## src/rtl/timer_debounce.sv

```systemverilog
// -----------------------------------------------------------------------------
// timer_debounce
//
// Push-button debouncer wrapped around the board's one-shot timer. The raw
// button level is synchronised, and a change is only committed to level_out
// after STABLE_TICKS consecutive timer periods in which the synchronised level
// never disagreed with the candidate level. Each timer period is started with
// a one-cycle start_out pulse; the timer answers with a one-cycle tick_in.
//
// Handshake (start_out / tick_in): start_out is a one-cycle request that the
// timer always accepts, because ARM is only entered from IDLE or on the cycle
// after a tick, when the timer is known to be idle. tick_in is a one-cycle
// expiry pulse and is acted on only while waiting; anywhere else it is ignored.
//
// Optional feature (macro TIMER_DEBOUNCE_WDOG_EN): a WDOG_WIDTH-bit watchdog
// counts WAIT cycles without a tick. When it reaches all-ones the FSM gives
// up (back to IDLE, no commit) and wdog_err_out latches high until reset.
// Without the macro there is no watchdog and wdog_err_out is tied low.
//
// Ports:
//   clock_in      in   system clock, rising edge
//   reset_in      in   asynchronous active-low reset
//   button_in     in   raw asynchronous button level
//   tick_in       in   timer expiry pulse (one cycle)
//   start_out     out  timer start request (one cycle)
//   level_out     out  debounced button level
//   press_out     out  one-cycle pulse on committed 0->1
//   release_out   out  one-cycle pulse on committed 1->0
//   wdog_err_out  out  sticky watchdog error (0 without the feature)
//   state_dbg_out out  FSM state (IDLE=0, ARM=1, WAIT=2) for checkers
// -----------------------------------------------------------------------------
module timer_debounce #(
  parameter int SYNC_STAGES  = 2,
  parameter int STABLE_TICKS = 4,
  parameter int TICK_WIDTH   = 3,
  parameter int WDOG_WIDTH   = 16
) (
  input  logic       clock_in,
  input  logic       reset_in,
  input  logic       button_in,
  input  logic       tick_in,
  output logic       start_out,
  output logic       level_out,
  output logic       press_out,
  output logic       release_out,
  output logic       wdog_err_out,
  output logic [1:0] state_dbg_out
);

  localparam logic [1:0] ST_IDLE = 2'd0;
  localparam logic [1:0] ST_ARM  = 2'd1;
  localparam logic [1:0] ST_WAIT = 2'd2;

  // Tick count value reached once STABLE_TICKS-1 clean periods are done;
  // the next clean tick commits.
  localparam logic [TICK_WIDTH-1:0] LAST_TICK = TICK_WIDTH'(STABLE_TICKS - 1);

  // Configurations outside the supported range show up as this named block
  // in the elaborated hierarchy.
  generate
    if (SYNC_STAGES < 2 || STABLE_TICKS < 1 ||
        STABLE_TICKS > (2 ** TICK_WIDTH - 1) || WDOG_WIDTH < 2) begin : g_illegal_params
    end
  endgenerate

  // ---------------------------------------------------------------------------
  // Synchroniser
  // ---------------------------------------------------------------------------
  logic [SYNC_STAGES-1:0] sync_q;
  logic                   sync_w;

  always_ff @(posedge clock_in or negedge reset_in) begin
    if (!reset_in) begin
      sync_q <= '0;
    end else begin
      sync_q <= {sync_q[SYNC_STAGES-2:0], button_in};
    end
  end

  assign sync_w = sync_q[SYNC_STAGES-1];

  // ---------------------------------------------------------------------------
  // Debounce FSM
  // ---------------------------------------------------------------------------
  logic [1:0]            state_q, state_d;
  logic                  cand_q, cand_d;
  logic                  dirty_q, dirty_d;
  logic [TICK_WIDTH-1:0] count_q, count_d;
  logic                  level_q, level_d;
  logic                  press_q, press_d;
  logic                  release_q, release_d;
  logic                  dirty_now;

`ifdef TIMER_DEBOUNCE_WDOG_EN
  logic [WDOG_WIDTH-1:0] wdog_q, wdog_d;
  logic [WDOG_WIDTH-1:0] wdog_inc;
  logic                  wdog_err_q, wdog_err_d;

  assign wdog_inc = wdog_q + 1'b1;
`endif

  always_comb begin
    state_d   = state_q;
    cand_d    = cand_q;
    dirty_d   = dirty_q;
    count_d   = count_q;
    level_d   = level_q;
    press_d   = 1'b0;
    release_d = 1'b0;
`ifdef TIMER_DEBOUNCE_WDOG_EN
    wdog_d     = wdog_q;
    wdog_err_d = wdog_err_q;
`endif
    // The tick decision must see the sample taken in the tick cycle itself.
    dirty_now = dirty_q | (sync_w != cand_q);

    case (state_q)
      ST_IDLE: begin
        if (sync_w != level_q) begin
          cand_d  = sync_w;
          count_d = '0;
          dirty_d = 1'b0;
          state_d = ST_ARM;
        end
      end

      ST_ARM: begin
        state_d = ST_WAIT;
`ifdef TIMER_DEBOUNCE_WDOG_EN
        wdog_d  = '0;
`endif
      end

      ST_WAIT: begin
        dirty_d = dirty_now;
        if (tick_in) begin
          if (dirty_now && (sync_w == level_q)) begin
            // Bounce settled back on the committed level: nothing to commit.
            dirty_d = 1'b0;
            state_d = ST_IDLE;
          end else if (dirty_now) begin
            // Bounce settled on the new level: restart the stability run.
            cand_d  = sync_w;
            count_d = '0;
            dirty_d = 1'b0;
            state_d = ST_ARM;
          end else if (count_q != LAST_TICK) begin
            count_d = count_q + 1'b1;
            state_d = ST_ARM;
          end else begin
            level_d   = cand_q;
            press_d   = cand_q;
            release_d = ~cand_q;
            state_d   = ST_IDLE;
          end
        end
`ifdef TIMER_DEBOUNCE_WDOG_EN
        else begin
          wdog_d = wdog_inc;
          if (wdog_inc == '1) begin
            wdog_err_d = 1'b1;
            state_d    = ST_IDLE;
          end
        end
`endif
      end

      default: begin
        state_d = ST_IDLE;
      end
    endcase
  end

  always_ff @(posedge clock_in or negedge reset_in) begin
    if (!reset_in) begin
      state_q   <= ST_IDLE;
      cand_q    <= 1'b0;
      dirty_q   <= 1'b0;
      count_q   <= '0;
      level_q   <= 1'b0;
      press_q   <= 1'b0;
      release_q <= 1'b0;
    end else begin
      state_q   <= state_d;
      cand_q    <= cand_d;
      dirty_q   <= dirty_d;
      count_q   <= count_d;
      level_q   <= level_d;
      press_q   <= press_d;
      release_q <= release_d;
    end
  end

`ifdef TIMER_DEBOUNCE_WDOG_EN
  always_ff @(posedge clock_in or negedge reset_in) begin
    if (!reset_in) begin
      wdog_q     <= '0;
      wdog_err_q <= 1'b0;
    end else begin
      wdog_q     <= wdog_d;
      wdog_err_q <= wdog_err_d;
    end
  end

  assign wdog_err_out = wdog_err_q;
`else
  assign wdog_err_out = 1'b0;
`endif

  assign start_out     = (state_q == ST_ARM);
  assign level_out     = level_q;
  assign press_out     = press_q;
  assign release_out   = release_q;
  assign state_dbg_out = state_q;

endmodule
```

## config.mk

```make
export PLATFORM = ihp-sg13g2
export DESIGN_NAME = timer_debounce
export DESIGN_NICKNAME = d
export VERILOG_FILES = /design/src/rtl/timer_debounce.sv
export SDC_FILE = /design/constraint.sdc
export NUM_CORES = 1
export LEC_CHECK = 0
export BUFFER_PORTS_ARGS = -buffer_cell sg13g2_buf_2
export CAP_MARGIN = 30
export CORE_AREA = 22 22 85 88
export CTS_BUF_LIST = sg13g2_buf_4 sg13g2_buf_8 sg13g2_buf_16
export CTS_CLUSTER_DIAMETER = 50
export DETAILED_ROUTE_END_ITERATION = 8
export DIE_AREA = 0 0 107 110
export GPL_ROUTABILITY_DRIVEN = 0
export PLACE_DENSITY = 0.5
export SLEW_MARGIN = 20
export SYNTH_ARGS = -nofsm -noshare
export SYNTH_HDL_FRONTEND = slang
export SYNTH_SLANG_ARGS = --single-unit
```

## constraint.sdc

```tcl
create_clock -name clock_in -period 1.43 [get_ports clock_in]
set_input_delay 0.286 -clock clock_in [delete_from_list [all_inputs] [get_ports clock_in]]
set_output_delay 0.286 -clock clock_in [all_outputs]
set_load 0.005 [all_outputs]
```

==> results of run 1 <==
registers in the layout, summed over array words and instances (netlist names):
register and cells:
cand_q 1, count_q 3, sync_q 2, dirty_q 1, level_out 1, press_out 1
state_dbg_out 2, release_out 1
cells by family after synthesis:
logic type	share of synthesized area (%)
xor gates and xnor gates	1.42
AOI/OAI and AO/OA	11.3
and+or+nand+nor	26.4
DFF	57.3
other	0.708
buffers and inverters	2.83
power by group:
| part | total, mW | internal, mW | switching (mW) |
|---|---|---|---|
| Clock | 0.146 | 0.0772 | 0.0684 |
| Sequential | 0.563 | 0.521 | 0.0420 |
| Combinational | 0.168 | 0.0802 | 0.0874 |
cells in the mapped netlist, drive strengths merged:
library cell	count	share of area, %
and4	1	1.4
tielo	1	0.71
nor2	4	2.8
or2	2	1.8
and3	2	2.5
dfrbpq	12	57
inv	4	2.1
xnor2	1	1.4
nor3	5	5.1
nand3b	1	1.2
a21o	2	2.5
a21oi	4	3.5
nor2b	7	6.2
buf	1	0.71
nand2b	3	2.7
o21ai	6	5.3
nand3	3	2.7
layout by cell type (no fill, tap or decap), drive strengths merged:
cell type	synthesis	routed
buf	1	13
dfrbpq	12	12
nor2b	7	7
o21ai	6	6
nor3	5	5
nor2	4	4
inv	4	4
a21oi	4	4
nand3	3	3
nand2b	3	3
or2	2	2
and3	2	2
a21o	2	2
xnor2	1	1
nand3b	1	1
and4	1	1
tielo	1	1
worst max-delay path, cell delays in order (launching register included):
cell and delay, ns:
dfrbpq_1 0.23, xnor2_1 0.19, nand3_1 0.19, or2_1 0.15, a21o_1 0.12
through the flow:
stage | hold slack [ns] | cell area (um^2) | instances | utilization, % | worst slack (ns)
finish | 0.199 | 1150 | 71 | 28.5 | 0.444
global route | 0.190 | 1150 | 71 | 28.5 | 0.381
CTS | 0.197 | 1150 | 71 | 28.5 | 0.442
detailed placement | 0.187 | 1110 | 68 | 27.4 | 0.443
global placement | 0.185 | 1110 | 68 | 27.4 | 0.454
floorplan | 0.184 | 1030 | 59 | - | 0.554
per-layer routing:
| metal | global-route usage, % | vias to the layer above |
|---|---|---|
| Metal1 | - | 234 |
| Metal3 | 4.20 | 4 |
| Metal4 | 0 | 0 |
| Metal5 | 0 | - |
| Metal2 | 5.11 | 194 |
worst max path at each step:
stage,start,end
2_1_floorplan,tick_in,level_out
3_3_place_gp,tick_in,count_q[0]
3_5_place_dp,tick_in,level_out
4_1_cts,cand_q,level_out
5_1_grt,cand_q,count_q[1]
6_report,cand_q,level_out
area by class of cell:
cell class | count | share of cell area, %
timing repair buffer | 10 | 7.73
inverter | 4 | 1.89
sequential | 12 | 51.1
multi-input combinational | 41 | 34.9
tie | 1 | 0.631
clock buffer | 3 | 3.79
==> results.json, run 1 <==
{
  "finClkSkew_ns": 0.00218,
  "peakVddDrop_mv": 3.12,
  "cts_max_level": 1,
  "status": "finished clean",
  "syn-num-nets": 63,
  "max_freq_mhz": 1010,
  "worstHoldPathCells": 0,
  "reg2reg_depth": 4,
  "critPathRequiredTime_ns": 1.49,
  "vias": 432,
  "leakage_nw": 182,
  "slew-limit-headroom_pct": 92.0,
  "coreArea_um2": 4040,
  "fin_crit_sh_pct": 69.0,
  "grt_max_degree": 8,
  "synth-seq-cells": 12,
  "post-dp-hpwl_um": 1290,
  "clk_path_buf_depth": 2,
  "holdBufCountCts": 0,
  "clock_latency_ns": 0.17,
  "num_antenna_cells": 0,
  "grt_pass1_wl_um": 2850,
  "worst_slew_pin_slew_ns": 0.201,
  "maxCapViolCount": 0,
  "path_clk_slew_ns": 0.04,
  "multi_input_area_um2": 401,
  "antenna_found_initial": 0,
  "die_area_um2": 11800,
  "layout.nets": 77,
  "start_kind": "flip-flop",
  "final_max_slew_viol_count": 0,
  "wl_metal4_um": 11,
  "r2r_end": "level_out",
  "synth_area_um2": 1030,
  "crit_fanout": 4,
  "ys_seq_area_share_pct": 57.3,
  "arrival_ns": 1.05,
  "grt_overflow": 0,
  "power.density_nw_per_um2": 762,
  "ctsResizeCount": 0,
  "drt-metal2-wl_um": 799,
  "core.rowCount": 17,
  "hold_path_class": "reg2reg",
  "wl_um": 1710,
  "grtUsageTotal_pct": 2.31,
  "root_buffer": "buf_4",
  "ios": 11,
  "hold_end": "sync_q[1]",
  "regArea_um2": 588,
  "yosys_warnings": 1,
  "finalSetupViolCount": 0,
  "area_growth_pct": 12.2,
  "cts_tree": "done",
  "grt_pass1_vias": 446,
  "drv_fanout": 0,
  "drt_first_pass_iters": 3,
  "dr.first_iter.drc_count": 35,
  "fp.dieW_um": 107,
  "post-route-min-period_ns": 0.986,
  "critPathKind": "reg2reg",
  "synth_cells": 59,
  "dr_wl_metal3_um": 900,
  "endpoint_kind": "flip-flop",
  "rsz0062_at_grt": "no",
  "hold_violations": 0,
  "post-route-drc-count": 0,
  "port_buffers": 9,
  "min_from": "sync_q[0]",
  "numCtsBuffers": 3,
  "ant_nets": 0,
  "r2r_start": "cand_q",
  "wl_per_cell_um": 24.1,
  "drive_gt1_share_pct": 18.3,
  "tns_ns": 0,
  "dr.max_layer_used": "Metal4",
  "start_util_pct": 25.4,
  "synth_cell_types": 18,
  "syn_avg_cell_area_um2": 17.4,
  "clock-sinks": 12,
  "total_power_uw": 876,
  "ff2ff_setup_slack_ns": 0.44,
  "die_h_um": 110,
  "vias_per_cell": 6.08,
  "post-cts-setup-buffer-count": 0,
  "fillers": 282,
  "taps": 0
}
No activity file was read; power rests on OpenSTA's default activity.
==> run 2, diff against run 1 <==
Settings changed: ABC_AREA from default to 1.
Clock period 1.43 ns to 0.85 ns, I/O delays scaled along.
==> results.json, run 2 <==
{
  "grt_pass1_wl_um": 2510,
  "root_buffer": "buf_4",
  "grt_overflow": 0,
  "r2r_start": "state_dbg_out[1]",
  "hold_path_class": "in2reg",
  "worstHoldPathCells": 1,
  "drive_gt1_share_pct": 35.6,
  "status": "finished with violations",
  "path_clk_slew_ns": 0.04,
  "rsz0062_at_grt": "yes",
  "coreArea_um2": 4040,
  "clock_latency_ns": 0.17,
  "arrival_ns": 0.97,
  "endpoint_kind": "flip-flop",
  "wl_per_cell_um": 19.9,
  "post-route-min-period_ns": 0.911,
  "peakVddDrop_mv": 6.44,
  "hold_violations": 0,
  "slew-limit-headroom_pct": 95.9,
  "ios": 11,
  "fillers": 280,
  "p_clk_share_pct": 14.3,
  "intPower_mw": 1.28,
  "wl_um": 1790,
  "layout.nets": 96,
  "synth_area_um2": 985,
  "critPathKind": "reg2reg",
  "critPathRequiredTime_ns": 0.90,
  "ant_nets": 0,
  "dr.first_iter.drc_count": 18,
  "grt_pass1_vias": 419,
  "design_area_um2": 1300,
  "syn_avg_cell_area_um2": 16.4,
  "vias_per_cell": 4.90,
  "crit_fanout": 4,
  "maxCapViolCount": 0,
  "ys_seq_area_share_pct": 59.7,
  "largest_register_ffs": 3,
  "reg2reg_depth": 7,
  "multi_input_area_um2": 357,
  "die_area_um2": 11800,
  "seq_power_share_pct": 55.7,
  "cts_max_level": 1,
  "holdBufCountCts": 0,
  "core.rowCount": 17,
  "synth_area_leader_cell": "dfrbpq_1",
  "drt_first_pass_iters": 2,
  "start_util_pct": 24.4,
  "holdWs_ns": 0.0819,
  "port_buffers": 9,
  "area_growth_pct": 31.9,
  "violations": "setup timing",
  "taps": 0,
  "yosysTopAreaCellShare_pct": 59.7,
  "post-route-drc-count": 0,
  "num_antenna_cells": 0,
  "max_freq_mhz": 1100,
  "grtUsageTotal_pct": 2.22,
  "clock-sinks": 12,
  "ys_top_cells_by_count": "12 x dfrbpq_1, 11 x inv_1, 11 x nand2_1, 4 x nand3_1, 4 x nor2_1",
  "power.density_nw_per_um2": 1300,
  "final_common_cell": "buf_1",
  "grt_max_degree": 9,
  "fp.dieW_um": 107,
  "vias": 441,
  "dpl-instance-area_um2": 1170,
  "min_from": "button_in",
  "synth_cells": 60,
  "worst_slew_pin_slew_ns": 0.102,
  "layout_setup_ws_ns": -0.0615,
  "leakage_nw": 175,
  "numCtsBuffers": 3,
  "yosys_warnings": 1,
  "final_cell_count_no_fill": 90,
  "swShare_pct": 24.3,
  "antenna_found_initial": 0,
  "crit_start": "state_dbg_out[1]",
  "synth_area_leaders": "dfrbpq_1 60%, nand2_1 8.1%, inv_1 6.1%, nand3_1 3.7%, nor2_1 2.9%",
  "drv_fanout": 0,
  "die_h_um": 110,
  "tns_ns": -0.286,
  "clk_path_buf_depth": 2,
  "fin_crit_sh_pct": 107,
  "synthFlopType": "dfrbpq_1",
  "post-dp-hpwl_um": 1260,
  "start_kind": "flip-flop",
  "finClkSkew_ns": 0.000560,
  "dp_cells": 82,
  "power.switching_uw": 411,
  "cts_tree": "done",
  "final_max_slew_viol_count": 0,
  "regMostFlops": "count_q",
  "final_cell_mix": "15 x buf_1, 11 x buf_2, 10 x inv_1, 10 x dfrbpq_1, 7 x nand2_1",
  "synth_cell_types": 18,
  "regArea_um2": 591,
  "yosysMostFrequentCell": "dfrbpq_1",
  "synth-seq-cells": 12,
  "finalSetupViolCount": 8,
  "syn-num-nets": 64,
  "total_power_mw": 1.69,
  "p_comb_share_pct": 30.0
}
-- run 2: changes by cell type after synthesis, sizes merged, moves of 2 or more --
cell    previous run  this run
nor3               5         3
and3               2         0
nand2b             3         1
a21oi              4         2
nor2b              7         2
nand2              0        13
inv                4        11
o21ai              6         2
or2                2         0
-- run 2: cells by family after synthesis --
kind of cell / Yosys count / share of synthesized area, %
AO/OA/AOI/OAI: 5 / 5.52
XOR/XNOR: 2 / 2.95
buffers and inverters: 12 / 6.81
flip-flops: 12 / 59.7
other: 1 / 0.737
AND/OR/NAND/NOR: 28 / 24.3
-- run 2: path summary, 6_finish.rpt --
| kind | to | slack, ns |
|---|---|---|
| max | count_q[0] | -0.06 |
| min | sync_q[0] | 0.08 |
| max reg2reg | count_q[0] | -0.06 |
| min reg2reg | sync_q[1] | 0.20 |
| max in group asynchronous | state_dbg_out[1] | 0.48 |
| min in group asynchronous | sync_q[0] | 0.20 |
-- run 2: layout make-up --
| class | instances | share of cell area [%] |
|---|---|---|
| inverter | 11 | 4.75 |
| tie | 1 | 0.559 |
| multi-input combinational | 35 | 27.5 |
| timing repair buffer | 28 | 18.3 |
| sequential | 12 | 45.5 |
| clock buffer | 3 | 3.35 |
-- run 2: power by group through the flow --
stage	Sequential, mW	Clock (mW)	Combinational [mW]
global route	0.951	0.281	0.561
floorplan	0.954	0	0.224
CTS	0.939	0.253	0.448
finish	0.943	0.242	0.507
global placement	0.946	0	0.409
detailed placement	0.948	0	0.409
-- run 2: worst max-delay path, cell delays in order (launching register included) --
cell and delay, ns:
dfrbpq_1 0.18, nor2b_2 0.12, nand3_1 0.10, buf_4 0.10
buf_1 0.07, nor2_1 0.07, nand3_1 0.09, nand2_1 0.06
-- run 2: per-stage QoR --
step / utilization [%] / setup WS (ns)
floorplan: - / 0.0104
global placement: 28.9 / -0.0743
detailed placement: 28.9 / -0.0647
CTS: 30.9 / -0.0682
global route: 32.2 / -0.143
finish: 32.2 / -0.0615
-- run 2: per-layer routing --
metal	wire, um	vias to the layer above	global-route usage, %
Metal4	34	0	0
Metal3	815	6	3.85
Metal5	0	-	0
Metal1	-	255	-
Metal2	938	180	5.15
-- run 2: what timing repair did --
item,in CTS,in global routing
pin swaps,6,6
setup buffers,3,3
endpoints found under the setup margin,9,10
resized for setup,4,8
==> run 3, diff against run 2 <==
Settings changed: ABC_AREA 1 to default, CTS_CLUSTER_SIZE from default to 4, GPL_TIMING_DRIVEN from default to 1, PLACE_DENSITY 0.5 to 0.51.
==> results.json, run 3 (synthesis gave the netlist of run 1 again) <==
{
  "fillers": 276,
  "dpl-instance-area_um2": 1220,
  "dp_cells": 82,
  "grt_max_degree": 9,
  "slew-limit-headroom_pct": 94.1,
  "post-dp-hpwl_um": 1420,
  "finalSetupViolCount": 0,
  "cts_tree": "done",
  "grt_overflow": 0,
  "crit_fanout": 4,
  "endpoint_kind": "flip-flop",
  "root_buffer": "buf_4",
  "min_from": "button_in",
  "status": "finished clean",
  "die_area_um2": 11800,
  "rsz0062_at_grt": "yes",
  "reg2reg_depth": 4,
  "core.rowCount": 17,
  "wl_um": 1930,
  "start_kind": "flip-flop",
  "crit_start": "state_dbg_out[1]",
  "maxCapViolCount": 0,
  "metal3_usage_pct": 4.39,
  "ios": 11,
  "antenna_found_initial": 0,
  "leakage_nw": 169,
  "final_cell_mix": "19 x buf_1, 11 x buf_2, 8 x dfrbpq_1",
  "critPathRequiredTime_ns": 0.91,
  "tns_ns": 0,
  "total_power_mw": 1.71,
  "wl_per_cell_um": 20.7,
  "worst_slew_pin_slew_ns": 0.147,
  "numCtsBuffers": 3,
  "drv_fanout": 0,
  "final_max_slew_viol_count": 0,
  "grt_use_metal2_pct": 5.43,
  "final_common_cell": "buf_1",
  "design_area_um2": 1390,
  "path_clk_slew_ns": 0.05,
  "vias": 491,
  "ant_nets": 0,
  "pre_cts_ws_ns": -0.0473,
  "grt_pass1_vias": 526,
  "critPathKind": "reg2reg",
  "wl_metal4_um": 7,
  "busiest_layer": "Metal2",
  "use_metal4_pct": 0,
  "cts_max_level": 1,
  "drive_gt1_share_pct": 33.3,
  "clk_path_buf_depth": 2,
  "vias_per_cell": 5.28,
  "final_util_pct": 34.4,
  "fin_crit_sh_pct": 99.0,
  "arrival_ns": 0.90,
  "layout.nets": 98,
  "r2r_start": "state_dbg_out[1]",
  "taps": 0,
  "clock_latency_ns": 0.17,
  "hold_end": "sync_q[0]",
  "regMostFlops": "count_q",
  "hold_violations": 0,
  "port_buffers": 9,
  "final_cell_count_no_fill": 93,
  "r2r_end": "count_q[1]",
  "num_antenna_cells": 0,
  "grtUsageTotal_pct": 2.44,
  "layout_setup_ws_ns": 0.00813,
  "drt_first_pass_iters": 4,
  "worstHoldPathCells": 1,
  "largest_register_ffs": 3,
  "holdWs_ns": 0.0844,
  "peakVddDrop_mv": 7.86,
  "finClkSkew_ns": 0.00461,
  "fp.dieW_um": 107,
  "grt_pass1_wl_um": 3070,
  "dr.first_iter.drc_count": 11,
  "hold_path_class": "in2reg",
  "area_growth_pct": 35.8,
  "drt-metal2-wl_um": 1030,
  "max_freq_mhz": 1190,
  "post-route-min-period_ns": 0.842,
  "clock-sinks": 12,
  "dr_wl_metal3_um": 894,
  "die_h_um": 110,
  "start_util_pct": 25.4,
  "coreArea_um2": 4040,
  "ff2ff_setup_slack_ns": 0.008,
  "post-route-drc-count": 0,
  "holdBufCountCts": 0,
  "power.density_nw_per_um2": 1230
}
run 3: cell types whose count changed in the layout (fill, tap and decap cells not counted), moves of 3 or more:
cell and change:
nand2_1 -7, o21ai_1 +4, buf_1 +4, a21oi_1 +3, inv_1 -5, nor2b_1 +3
nand2_2 -6
run 3: per-layer routing:
metal	part of all wire [%]	up-vias
Metal3	46	2
Metal5	0	-
Metal2	53	215
Metal1	-	274
Metal4	0.36	0
run 3: repair_timing:
action	4_1_cts	5_1_grt
pin swaps	3	5
resized for setup	5	10
setup buffers	3	4
setup endpoints to repair	5	8
run 3: area by class of cell:
| type | instances | area (um^2) | share of cell area, % |
|---|---|---|---|
| sequential | 12 | 595 | 42.8 |
| inverter | 4 | 21.8 | 1.56 |
| timing repair buffer | 31 | 261 | 18.8 |
| clock inverter | 1 | 5.44 | 0.391 |
| tie | 1 | 7.26 | 0.522 |
| clock buffer | 3 | 43.5 | 3.13 |
| multi-input combinational | 41 | 457 | 32.9 |
run 3: how the worst max path moves through the flow:
stage,to,depth (start not counted)
floorplan,level_out,4
global placement,level_out,6
detailed placement,level_out,6
CTS,count_q[0],4
global route,level_out,5
finish,count_q[1],4
run 3: report_power, final:
part           switching [mW]  total (mW)  internal [mW]
Combinational           0.238       0.524          0.285
Clock                   0.121       0.255          0.134
Sequential             0.0472       0.933          0.886
run 3: worst max-delay path, stage by stage, from the launching register on:
cell and delay [ns]:
dfrbpq_2 0.21, nor2b_2 0.12, and3_1 0.17, and4_1 0.18, nor3_2 0.03
